==> src/rtl/sap_controller.sv <==
// sap_controller: SAP-1 style ring-counter control sequencer with halt and instruction counting
module sap_controller #(
    parameter logic [3:0] HLT_OP = 4'hF,
    parameter logic [3:0] OUT_OP = 4'hE
) (
    input  logic       clk,
    input  logic       clr,
    input  logic       run,
    input  logic       step,
    input  logic [3:0] opcode,
    output logic [5:0] ring,
    output logic       halted,
    output logic       pc_out,
    output logic       pc_inc,
    output logic       mar_load,
    output logic       rom_out,
    output logic       ir_load,
    output logic       ir_out,
    output logic       acc_load,
    output logic       acc_out,
    output logic       b_load,
    output logic       alu_out,
    output logic       alu_sub,
    output logic       out_load,
    output logic [7:0] instr_count
);
    localparam logic [1:0] IDLE  = 2'd0;
    localparam logic [1:0] FETCH = 2'd1;
    localparam logic [1:0] EXEC  = 2'd2;
    localparam logic [1:0] HALT  = 2'd3;

    logic [1:0] state_q, state_d;
    logic [5:0] ring_q, ring_d;
    logic [7:0] cnt_q, cnt_d;
    logic       step_q, step_d;
    logic       step_rise, is_hlt, is_out, is_lda, is_add, is_sub, is_mem;

    assign step_rise = step & ~step_q;
    assign is_hlt    = opcode == HLT_OP;
    assign is_out    = opcode == OUT_OP & ~is_hlt;
    assign is_lda    = opcode == 4'd0 & ~is_hlt & ~is_out;
    assign is_add    = opcode == 4'd1 & ~is_hlt & ~is_out;
    assign is_sub    = opcode == 4'd2 & ~is_hlt & ~is_out;
    assign is_mem    = is_lda | is_add | is_sub;

    // Next-state: fetch/execute ring advance, halt entry and instruction counting
    always_comb begin
        state_d = state_q;
        ring_d  = ring_q;
        cnt_d   = cnt_q;
        step_d  = step;
        case (state_q)
            IDLE: begin
                if (run || step_rise) begin
                    state_d = FETCH;
                    ring_d  = 6'b000001;
                end
            end
            FETCH: begin
                ring_d  = ring_q << 1;
                state_d = ring_q[2] ? EXEC : FETCH;
            end
            EXEC: begin
                if (ring_q[3] && is_hlt) begin
                    state_d = HALT;
                    ring_d  = 6'b0;
                    cnt_d   = cnt_q + 8'd1;
                end else if (ring_q[5]) begin
                    state_d = run ? FETCH : IDLE;
                    ring_d  = run ? 6'b000001 : 6'b0;
                    cnt_d   = cnt_q + 8'd1;
                end else begin
                    ring_d  = ring_q << 1;
                end
            end
            default: ;
        endcase
    end

    // State registers; clr drops everything back to IDLE without waiting for a clock
    always_ff @(posedge clk or negedge clr) begin
        if (!clr) begin
            state_q <= IDLE;
            ring_q  <= 6'b0;
            cnt_q   <= 8'd0;
            step_q  <= 1'b0;
        end else begin
            state_q <= state_d;
            ring_q  <= ring_d;
            cnt_q   <= cnt_d;
            step_q  <= step_d;
        end
    end

    // Strobes decode straight from the ring, so IDLE/HALT (ring=0) yield all zeros
    always_comb begin
        pc_out   = ring_q[0];
        pc_inc   = ring_q[1];
        mar_load = ring_q[0] | (ring_q[3] & is_mem);
        rom_out  = ring_q[2] | (ring_q[4] & is_mem);
        ir_load  = ring_q[2];
        ir_out   = ring_q[3] & is_mem;
        acc_out  = ring_q[3] & is_out;
        out_load = ring_q[3] & is_out;
        b_load   = ring_q[4] & (is_add | is_sub);
        acc_load = (ring_q[4] & is_lda) | (ring_q[5] & (is_add | is_sub));
        alu_out  = ring_q[5] & (is_add | is_sub);
        alu_sub  = ring_q[5] & is_sub;
    end

    assign ring        = ring_q;
    assign halted      = state_q == HALT;
    assign instr_count = cnt_q;
endmodule

==> config.mk <==
export PLATFORM = asap7
export DESIGN_NAME = sap_controller
export DESIGN_NICKNAME = d
export VERILOG_FILES = /design/src/rtl/sap_controller.sv
export SDC_FILE = /design/constraint.sdc
export NUM_CORES = 1
export LEC_CHECK = 0
export BUFFER_PORTS_ARGS = -buffer_cell BUFx4_ASAP7_75t_R
export CORE_ASPECT_RATIO = 0.8
export CORE_MARGIN = 2
export CORE_UTILIZATION = 25
export CORNER = BC
export DETAILED_ROUTE_END_ITERATION = 16
export PLACE_DENSITY_LB_ADDON = 0.12
export SYNTH_ARGS = -nofsm -noshare
export SYNTH_HDL_FRONTEND = slang
export SYNTH_SLANG_ARGS = --single-unit
==> constraint.sdc <==
# times in ps, capacitances in fF
create_clock -name clk -period 385 [get_ports clk]
set_input_delay 38.5 -clock clk [delete_from_list [all_inputs] [get_ports clk]]
set_output_delay 38.5 -clock clk [all_outputs]
set_load 0.5 [all_outputs]
# Word-level counts from Yosys, hierarchy flattened
# Index checks and enable logic that the tools add are counted.
# op_classes
addsub	1
reduce_logical	9
bitwise_logic	24
eq_ne	9
n_mux	13
# ops
cell	n
$mux W6	3
$pmux W6 S3	1
$mux W8	2
$and A1 B1 Y1	15
$add A8 B1 Y8 const B	1
$eq A4 B4 Y1 const B	2
$mux W2	4
$or A1 B1 Y1	6
$pmux W2 S3	1
$eq A2 B2 Y1 const B	2
$eq A4 B1 Y1 const B	1
$eq A4 B2 Y1 const B	1
$logic_not A4 Y1	1
$reduce_and A2 Y1	2
$ne A3 B3 Y1 const B	1
$not A1 Y1	3
$reduce_and A3 Y1	1
$reduce_bool A3 Y1	1
$eq A2 B1 Y1 const B	1
$logic_not A2 Y1	1
$mux W1	2
$ne A2 B2 Y1 const B	1
$reduce_bool A2 Y1	1
$logic_and A1 B1 Y1	1
$logic_or A1 B1 Y1	1
# word_totals
register_bits	17
in_bits	8
elab_cells	60

# Longest topological paths before layout
# Gate-level depths: netlist of the first run.
# logic_depth
word_depth	9
ltp_mapped	6
ltp_nobuf	4

# Worst setup path before layout of the first run
# Ideal clock, no wire load.
# synth_timing
path_type	reg2out
start	reg ring_q[4] (netlist: ring[4])
end	out acc_load
path_slack_ps	236.5
required_time_ps	346.5
t_arrival_ps	110.0
stages_incl_launch_ff	5
n_path_buf	1
path_cell_list	DFFASRHQNx1 BUFx2 OR3x4 OA21x2 NOR2x1
# synth_between
elab_chain_len	2
# synth_rtl
item	line_no	source
from (decl)	33	logic [5:0] ring_q, ring_d;
from (signal assigned)	89	ring_q <= ring_d;
$and A1 B1 Y1	106	acc_load = (ring_q[4] & is_lda) | (ring_q[5] & (is_add | is_sub));
$or A1 B1 Y1	106	
to (decl)	19	output logic acc_load,
# No other way between the ends.

# Final worst setup path of the first run
# Ends and elaborated chain as after synthesis.

==> metrics.txt, run 1 <==
fin. max-slew vios=0; status=finished, final reports clean; total wire length=318 um; via count=1037; Fillers=314; worst-margin pin slew=57.50 ps; f_max=4666 MHz; power density cells=17950 mW/mm2; FP Rows=25; Core Area=58.68 um2; Cell variety after synth=30; Mapped Cells=107; clock root cell=BUFx2; Layout Utilization=0.3471; Via density=5.159; top-area cell type share of the netlist area=0.4186; total CTS buffers=3; CTS max path bufs=2; critical path peak fanout=6; Worst EP required=347 ps; top post-synthesis cells by area=DFFASRHQNx1 42%, XNOR2x1 6.8%, INVx1 5.7%, OAI22x1 4.7%, OR3x4 3.4%; IO Port Bufs=34; Worst EP arrival=176 ps; CP Launch Type=flip-flop; Worst-Skew Late Latency=33 ps; Area Growth Syn to Fin=32.30%; WL per Instance=1.582 um; Starting Density=0.2624; Finished Cell Area=20.37 um2; syn_area_per_cell=0.1439 um2; Worst IR Drop VDD=2.888 mV; Crit Path Category=flip-flop to primary output; Min-Delay Path Class=input pin to asynchronous set/reset pin; final hold vios=0; Die Footprint=140.7 um2; placed cell count=197; Fin Setup TNS=0 ps; GP Congestion=0.5129; Clock transition at path regs=21 ps; Leakage Power=11.40 nW; Area after DPL=20.08 um2; share of cells above drive strength 1=0.3907; DP HPWL=264.7 um; Final Critical Period=214.3 ps; die width=12.77 um; TritonRoute pass-1 iters=2; DRC Markers=0; leading area contributor after synthesis=DFFASRHQNx1; all-layer global routing usage=0.02699; # nets final=160; total congestion overflow=0; synth warn=1; postcts setup bufs=0; Rel. slew slack=0.8203; Post-CTS Hold Buffers=0; CTS sink count=17; I/O pins=35; Crit. End Element=primary output; H-tree levels=1; first-pass GRT wire length=495 um; clock skew=2.520 ps; CTS tree=built; mapped cell area=15.40 um2; Die H=11.02 um; Setup-failing EPs final=0; register area share after synthesis=0.4186; ANT nets after route=0; period utilization=0.5567; max cap viols=0; PostCTS Resize Cnt=0; antenna cells=0; Starting DRT DRC Count=18; largest net degree at the start of global routing=18; Yosys reg bits=17; vias in the first global route=967; Cell Count, Final, Fillers Out=201; unrepaired setup endpoints after global routing=no
-- cells in the mapped netlist (all sizes together) --
cell / instances
NAND2: 2
OA211: 1
XNOR2: 8
OA31: 1
AO21: 5
OAI22: 5
AND3: 2
AND2: 1
OR2: 5
BUF: 10
OR5: 1
NOR2: 5
OR3: 7
AOI22: 1
NAND3: 1
OA21: 2
DFFASRHQN: 17
OR4: 5
AOI21: 3
INV: 21
OAI21: 3
TIEHI: 1
-- critical path: stages, from the launching register on --
cell and delay (ps):
DFFASRHQNx1 63, OR3x4 42, OA21x2 14, NOR2x1 7
BUFx4 17
-- layout by cell type, fill, tap and decap left out --
master / synthesis / routed
AND2x2: 1 / 1
AND3x1: 2 / 2
AO21x1: 5 / 5
AOI21x1: 3 / 3
AOI22x1: 1 / 1
BUFx2: 5 / 4
BUFx4: 0 / 34
DFFASRHQNx1: 17 / 17
INVx1: 20 / 20
INVx2: 1 / 1
NAND2x1: 1 / 1
NAND2x2: 1 / 1
NAND3x2: 1 / 1
NOR2x1: 5 / 5
OA211x2: 1 / 1
OA21x2: 2 / 2
OA31x2: 1 / 1
OAI21x1: 3 / 3
OAI22x1: 5 / 5
OR2x2: 5 / 5
OR3x1: 3 / 3
OR3x4: 4 / 4
OR4x1: 3 / 3
OR4x2: 2 / 2
OR5x1: 1 / 1
TIEHIx1: 1 / 17
XNOR2x1: 6 / 6
XNOR2x2: 2 / 2
-- metrics by stage --
stage               worst slack [ps]  total power, W  hold slack, ps
finish                         170.7       0.0003657           7.321
global route                   164.4       0.0003826           5.706
CTS                            168.6       0.0003718           6.664
detailed placement             197.4       0.0003379           42.16
global placement               198.8       0.0003371           41.69
floorplan                      236.5       0.0002811           21.60
-- flip-flops by register name (all words and copies together) (netlist names) --
register     cells
ring             6
step_q           1
instr_count      8
state_q          2
-- path summary, 6_finish.rpt --
check | start | to | slack, ps | cells past startpoint
worst max register to register | ring[5]$_DFFE_PN0P_ | instr_count[1]$_DFFE_PN0P_ | 220 | 3
worst min-delay path | clr | ring[3]$_DFFE_PN0P_ | 7 | 1
worst min register to register | instr_count[7]$_DFFE_PN0P_ | instr_count[7]$_DFFE_PN0P_ | 42 | 2
worst max-delay path | ring[4]$_DFFE_PN0P_ | acc_load | 171 | 4
max in group asynchronous | clr | instr_count[5]$_DFFE_PN0P_ | 366 | 1
min in group clk | step | step_q$_DFF_PN0_ | 8 | 1
-- cell families (layout without fill, tap and decap cells) --
logic type / Yosys count / in the layout / synth area share
AOI/OAI and AO/OA: 21 / 21 / 0.1657
DFF: 17 / 17 / 0.4186
other: 1 / 17 / 0.002841
and+or+nand+nor: 29 / 29 / 0.2017
buffers and inverters: 31 / 59 / 0.1222
xor gates and xnor gates: 8 / 8 / 0.08902
-- where the power goes --
| group | switching [W] | internal (W) | leakage, nW | total (W) |
|---|---|---|---|---|
| registers | 0.0000366 | 0.0000985 | 2.00 | 0.000135 |
| clock network | 0.0000205 | 0.0000139 | 0.174 | 0.0000344 |
| logic | 0.0000871 | 0.000109 | 9.23 | 0.000196 |
| total | 0.000144 | 0.000221 | 11.4 | 0.000366 |
-- per-layer routing --
metal	vias up	wire (um)	track usage
M1	402	-	-
M2	570	142	0.06327
M3	45	134	0.04595
M4	20	24	0.01396
M5	0	16	0.009225
M6	0	0	0
M7	-	0	0
-- cell type report --
cell class                      instances  area [um2]  share of cell area
Timing Repair Buffer                   34       3.470              0.1704
Multi-Input combinational cell         58       7.028              0.3450
Inverter                               21      0.9331             0.04581
Tap cell                               50       1.458             0.07158
Clock buffer                            4      0.2916             0.01432
Tie cell                               17      0.7436             0.03651
Sequential cell                        17       6.444              0.3164
Power figures use the tool's default switching activity.
==> run 2: changes to the inputs <==
==> constraint.sdc (replaced) <==
# times in ps, capacitances in fF
create_clock -name clk -period 185 [get_ports clk]
set_input_delay 18.5 -clock clk [delete_from_list [all_inputs] [get_ports clk]]
set_output_delay 18.5 -clock clk [all_outputs]
set_load 0.5 [all_outputs]
==> run 2 against run 1 <==
  * Register-to-register slack got worse by 190 ps
  * Die area is the same
  * Clock power rose to 3.0 times the previous value
  * Critical endpoint is now halted
  * Largest power group unchanged
  * Critical path type unchanged
  * Sequential power rose by 92%
==> metrics.txt, run 2 (synthesis results as in run 1) <==
status=finished, final reports clean; Crit. End Element=primary output; CTS tree=built; Die H=11.02 um (unchanged); total wire length=323 um (+1.6%); clock root cell=BUFx2; IO Port Bufs=34 (unchanged); overall power=0.0008101 W (+120%); Worst IR Drop VDD=6.638 mV (+130%); Worst EP arrival=155 ps (-21 ps); period utilization=0.9374; max cap viols=0 (unchanged); Core Area=58.68 um2 (unchanged); antenna cells=0 (unchanged); CP max stage delay=65 ps (+2 ps); Die Footprint=140.7 um2 (unchanged); clock share of power=0.128 (+0.034); setup slack, reg-to-reg=31 ps (-189 ps); critical path peak fanout=8 (+2); share of cells above drive strength 1=0.4214 (+0.03066); first-pass GRT wire length=529 um (+6.9%); Comb power frac=0.551 (+0.015); reg-to-reg startpoint=state_q[0]$_DFFE_PN0P_; H-tree levels=1 (unchanged); DR WL M4=27 um (+13%); share of power burned in registers=0.320 (-0.050); CTS sink count=17 (unchanged); switching part of the total=0.3771 (-0.01737); commonest non-fill, non-tap cells in the layout=34 x BUFx4, 20 x INVx1, 17 x DFFASRHQNx1, 17 x TIEHIx1, 7 x BUFx2; final hold vios=0 (unchanged); f_max=5766 MHz; Net Sw Power=0.0003055 W (+110%); postcts setup bufs=0 (unchanged); CP Launch Type=flip-flop; Fin Setup TNS=0 ps (unchanged); max reg flops=8 (unchanged); cell internal pwr=0.0005046 W (+130%); vias in the first global route=1046 (+8.2%); fin. max-slew vios=0 (unchanged); via count=1071 (+3.3%); # nets final=168 (+5.0%); all-layer global routing usage=0.02910 (+0.002111); Starting DRT DRC Count=21 (+3); hold path start=run; worst setup path startpoint=state_q[0]$_DFFE_PN0P_; unrepaired setup endpoints after global routing=no; wl on M2=137 um (-3.5%); Worst EP required=167 ps (-180 ps); Hold Path Sink=state_q[0]$_DFFE_PN0P_; Fillers=296 (-5.7%); WL per Instance=1.545 um (-2.3%); FP Rows=25 (unchanged); Rel. slew slack=0.8213 (+0.001034); most common cell after layout, fill and taps aside=BUFx4; I/O pins=35 (unchanged); clock skew=3.347 ps (+0.8268 ps); ANT nets after route=0 (unchanged); Starting Density=0.2624 (unchanged); worst-margin pin slew=57.17 ps (-0.3310 ps); CTS max path bufs=2 (unchanged); largest net degree at the start of global routing=18 (unchanged); GP Congestion=0.5178 (+0.96%); Worst-Skew Late Latency=33 ps (about the same); Crit Path Category=flip-flop to primary output; Min-Delay Path Class=input pin to flip-flop; DP HPWL=268.8 um (+1.5%); Area Growth Syn to Fin=37.50%; Hold Path Stages=3; Clock transition at path regs=21 ps (about the same); total CTS buffers=3 (unchanged); TritonRoute pass-1 iters=2 (unchanged); die width=12.77 um (unchanged); Layout Utilization=0.3607 (+0.01366); power density cells=38270 mW/mm2 (+110%); Setup-failing EPs final=0 (unchanged); CP max stage cell=DFFASRHQNx1; total congestion overflow=0 (unchanged); R2R cell count=4 (+1); Via density=5.124 (-0.67%); Leakage Power=12.27 nW (+7.6%); M3 WL=141 um (+5.2%); R2R Path End=state_q[0]$_DFFE_PN0P_; final hold slack=4.901 ps (-2.419 ps); Final Critical Period=173.4 ps; DRC Markers=0 (unchanged); CP cell instances=OR2x2 > INVx1 > BUFx4
## run 2: layout make-up
| type | count | area [um2] | share of cell area |
|---|---|---|---|
| multi-input combinational | 58 | 7.028 | 0.3320 |
| sequential | 17 | 6.444 | 0.3044 |
| timing repair buffer | 42 | 4.112 | 0.1942 |
| tap | 50 | 1.458 | 0.06887 |
| inverter | 21 | 0.9331 | 0.04408 |
| tie | 17 | 0.7436 | 0.03512 |
| clock buffer | 4 | 0.4520 | 0.02135 |
## run 2: power by group through the flow
stage,registers (W),logic [W],clock network [W]
finish,0.000259,0.000447,0.000104
floorplan,0.000245,0.000340,0
CTS,0.000260,0.000455,0.000107
global route,0.000264,0.000475,0.000111
global placement,0.000264,0.000452,0
detailed placement,0.000265,0.000452,0
## run 2: critical path, delay by kind of cell (launching register included)
| family | cells | cell delay [ps] |
|---|---|---|
| buffers and inverters | 2 | 29 |
| and+or+nand+nor | 1 | 27 |
| DFF | 1 | 65 |
## run 2: timing repair
item,CTS,global route
endpoints found under the hold margin,18,0
hold buffers,4,0
gates resized for setup,0,0
## run 2: stage by stage
step / instance area [um2] / instances / setup WS, ps
after global routing: 21.17 / 209 / 3.903
final: 21.17 / 209 / 11.58
after floorplan: 16.10 / 123 / 40.63
after detailed placement: 20.43 / 201 / 32.27
after CTS: 21.17 / 209 / 9.859
after global placement: 20.43 / 201 / 34.47
## run 2: how the worst max path moves through the flow
stage / endpoint / slack [ps] / cells past startpoint
5_1_grt: halted / 4 / 3
4_1_cts: halted / 10 / 3
2_1_floorplan: instr_count[6]$_DFFE_PN0P_ / 41 / 4
3_3_place_gp: state_q[0]$_DFFE_PN0P_ / 34 / 4
6_report: halted / 12 / 3
3_5_place_dp: state_q[0]$_DFFE_PN0P_ / 32 / 4
## run 2: per-layer routing
| metal | global-route usage | up-vias | share of wire |
|---|---|---|---|
| M5 | 0.01211 | 0 | 0.050 |
| M7 | 0 | - | 0 |
| M3 | 0.05046 | 54 | 0.44 |
| M1 | - | 415 | - |
| M2 | 0.06708 | 580 | 0.42 |
| M6 | 0 | 0 | 0 |
| M4 | 0.01312 | 22 | 0.084 |
==> run 3: changes to the inputs <==
==> constraint.sdc (replaced) <==
# times in ps, capacitances in fF
create_clock -name clk -period 180 [get_ports clk]
set_input_delay 18 -clock clk [delete_from_list [all_inputs] [get_ports clk]]
set_output_delay 18 -clock clk [all_outputs]
set_load 0.5 [all_outputs]
==> run 3 against run 2 <==
  * Clock skew is 0.47 ps lower
  * Power is 0.97% higher
  * Utilization hardly changed
  * Cell count is 0.96% higher
  * Combinational power is 8.3% higher
  * Die area stayed put
  * Critical endpoint is now mar_load
  * Register-to-register slack worse by 4 ps
  * Hold slack worse by 1.0 ps
  * Sequential power hardly changed
  * Critical path type unchanged
==> metrics.txt, run 3 (synthesis results as in run 1) <==
CTS tree=built; most common cell after layout, fill and taps aside=BUFx4; Die H=11.02 um (unchanged); ANT nets after route=0 (unchanged); clock skew=2.873 ps (-0.4740 ps); M2 Use GR=0.06437 (-0.002707); Fillers=313 (+5.7%); CP Launch Type=flip-flop; Worst IR Drop VDD=5.760 mV (-13%); setup slack, reg-to-reg=27 ps (-4 ps); # nets final=170 (+1.2%); Crit Path Category=flip-flop to primary output; Leakage Power=12.22 nW (-0.40%); Crit. End Element=primary output; GRT Max-Usage Layer=M2; Final Critical Period=171.0 ps; max reg flops=8 (unchanged); Clock transition at path regs=23 ps (+2 ps); power density cells=38610 mW/mm2 (+0.90%); largest net degree at the start of global routing=18 (unchanged); clock root cell=BUFx2; TritonRoute pass-1 iters=2 (unchanged); CTS max path bufs=2 (unchanged); Fin Setup TNS=0 ps (unchanged); Die Footprint=140.7 um2 (unchanged); M4 Usage GRT=0.01675 (+0.003629); worst-margin pin slew=57.82 ps (+0.6528 ps); Worst EP required=162 ps (-5 ps); WL per Instance=1.607 um (+4.0%); status=finished, final reports clean; antenna cells=0 (unchanged); fin. max-slew vios=0 (unchanged); DRC Markers=0 (unchanged); max cap viols=0 (unchanged); total wire length=339 um (+5.0%); Rel. slew slack=0.8193 (-0.002040); Starting DRT DRC Count=12 (-43%); Area Growth Syn to Fin=37.60% (about the same); GR Util M3=0.05540 (+0.004939); first-pass GRT wire length=548 um (+3.6%); overall power=0.0008179 W (+0.97%); vias in the first global route=1077 (+3.0%); share of cells above drive strength 1=0.4286 (+0.007188); H-tree levels=1 (unchanged); Via density=5.289 (+3.2%); Setup-failing EPs final=0 (unchanged); Worst-Skew Late Latency=33 ps (about the same); critical path peak fanout=4 (-4); Starting Density=0.2624 (unchanged); I/O pins=35 (unchanged); unrepaired setup endpoints after global routing=no; commonest non-fill, non-tap cells in the layout=34 x BUFx4, 20 x INVx1, 17 x DFFASRHQNx1, 17 x TIEHIx1, 8 x BUFx2; FP Rows=25 (unchanged); Layout Utilization=0.3610 (about the same); CTS sink count=17 (unchanged); Core Area=58.68 um2 (unchanged); GP Congestion=0.5189 (+0.21%); via count=1116 (+4.2%); period utilization=0.9500; total CTS buffers=3 (unchanged); total congestion overflow=0 (unchanged); final hold vios=0 (unchanged); all-layer global routing usage=0.02998 (+0.0008817); IO Port Bufs=34 (unchanged); Worst EP arrival=153 ps (-2 ps); die width=12.77 um (unchanged); f_max=5848 MHz; Min-Delay Path Class=input pin to flip-flop; DP HPWL=280.8 um (+4.5%)
==> run 3: per-layer routing <==
layer | share of wire | wire length [um]
M4 | 0.097 | 33
M2 | 0.40 | 137
M3 | 0.45 | 151
M5 | 0.047 | 16
M6 | 0 | 0
M7 | 0 | 0
==> run 3: timing repair <==
item | 4_1_cts | 5_1_grt
hold buffers | 4 | 0
gates resized for setup | 0 | 0
endpoints found under the setup margin | 0 | 1
setup buffers | 0 | 1
hold endpoints to repair | 18 | 0
==> run 3: worst paths after layout <==
kind,from,to,cells past startpoint
max in group asynchronous,clr,instr_count[3]$_DFFE_PN0P_,3
min in group asynchronous,clr,ring[2]$_DFFE_PN0P_,3
min,run,state_q[0]$_DFFE_PN0P_,3
max reg2reg,state_q[1]$_DFFE_PN0P_,instr_count[6]$_DFFE_PN0P_,4
max,ring[3]$_DFFE_PN0P_,mar_load,4
min reg2reg,instr_count[7]$_DFFE_PN0P_,instr_count[7]$_DFFE_PN0P_,2
==> run 3: critical path: stages, from the launching register on <==
cell	delay (ps)
DFFASRHQNx1	53
BUFx3	21
NOR2x1	11
OR2x2	17
BUFx4	17
==> run 3: final cells by class <==
| class | instances | area, um2 | area share |
|---|---|---|---|
| Multi-Input combinational cell | 58 | 7.028 | 0.3317 |
| Tap cell | 50 | 1.458 | 0.06882 |
| Timing Repair Buffer | 44 | 4.287 | 0.2023 |
| Clock buffer | 4 | 0.2916 | 0.01376 |
| Inverter | 21 | 0.9331 | 0.04405 |
| Sequential cell | 17 | 6.444 | 0.3042 |
| Tie cell | 17 | 0.7436 | 0.03510 |
==> run 3: stage by stage <==
| stage | instance area (um2) | cells | hold slack (ps) | setup slack (ps) |
|---|---|---|---|---|
| floorplan | 16.10 | 123 | 1.097 | 35.63 |
| global placement | 20.51 | 202 | 24.85 | 29.05 |
| detailed placement | 20.51 | 202 | 24.91 | 27.51 |
| CTS | 21.10 | 210 | 2.847 | 3.416 |
| global route | 21.18 | 211 | 3.364 | 3.916 |
| finish | 21.18 | 211 | 3.856 | 8.994 |
==> run 3: where the power goes <==
part	total (W)	leakage (nW)	switching, W	internal [W]
Combinational	0.000484	10.0	0.000227	0.000257
Clock	0.0000763	0.174	0.0000465	0.0000297
Sequential	0.000258	2.00	0.0000477	0.000210
Total	0.000818	12.2	0.000321	0.000497
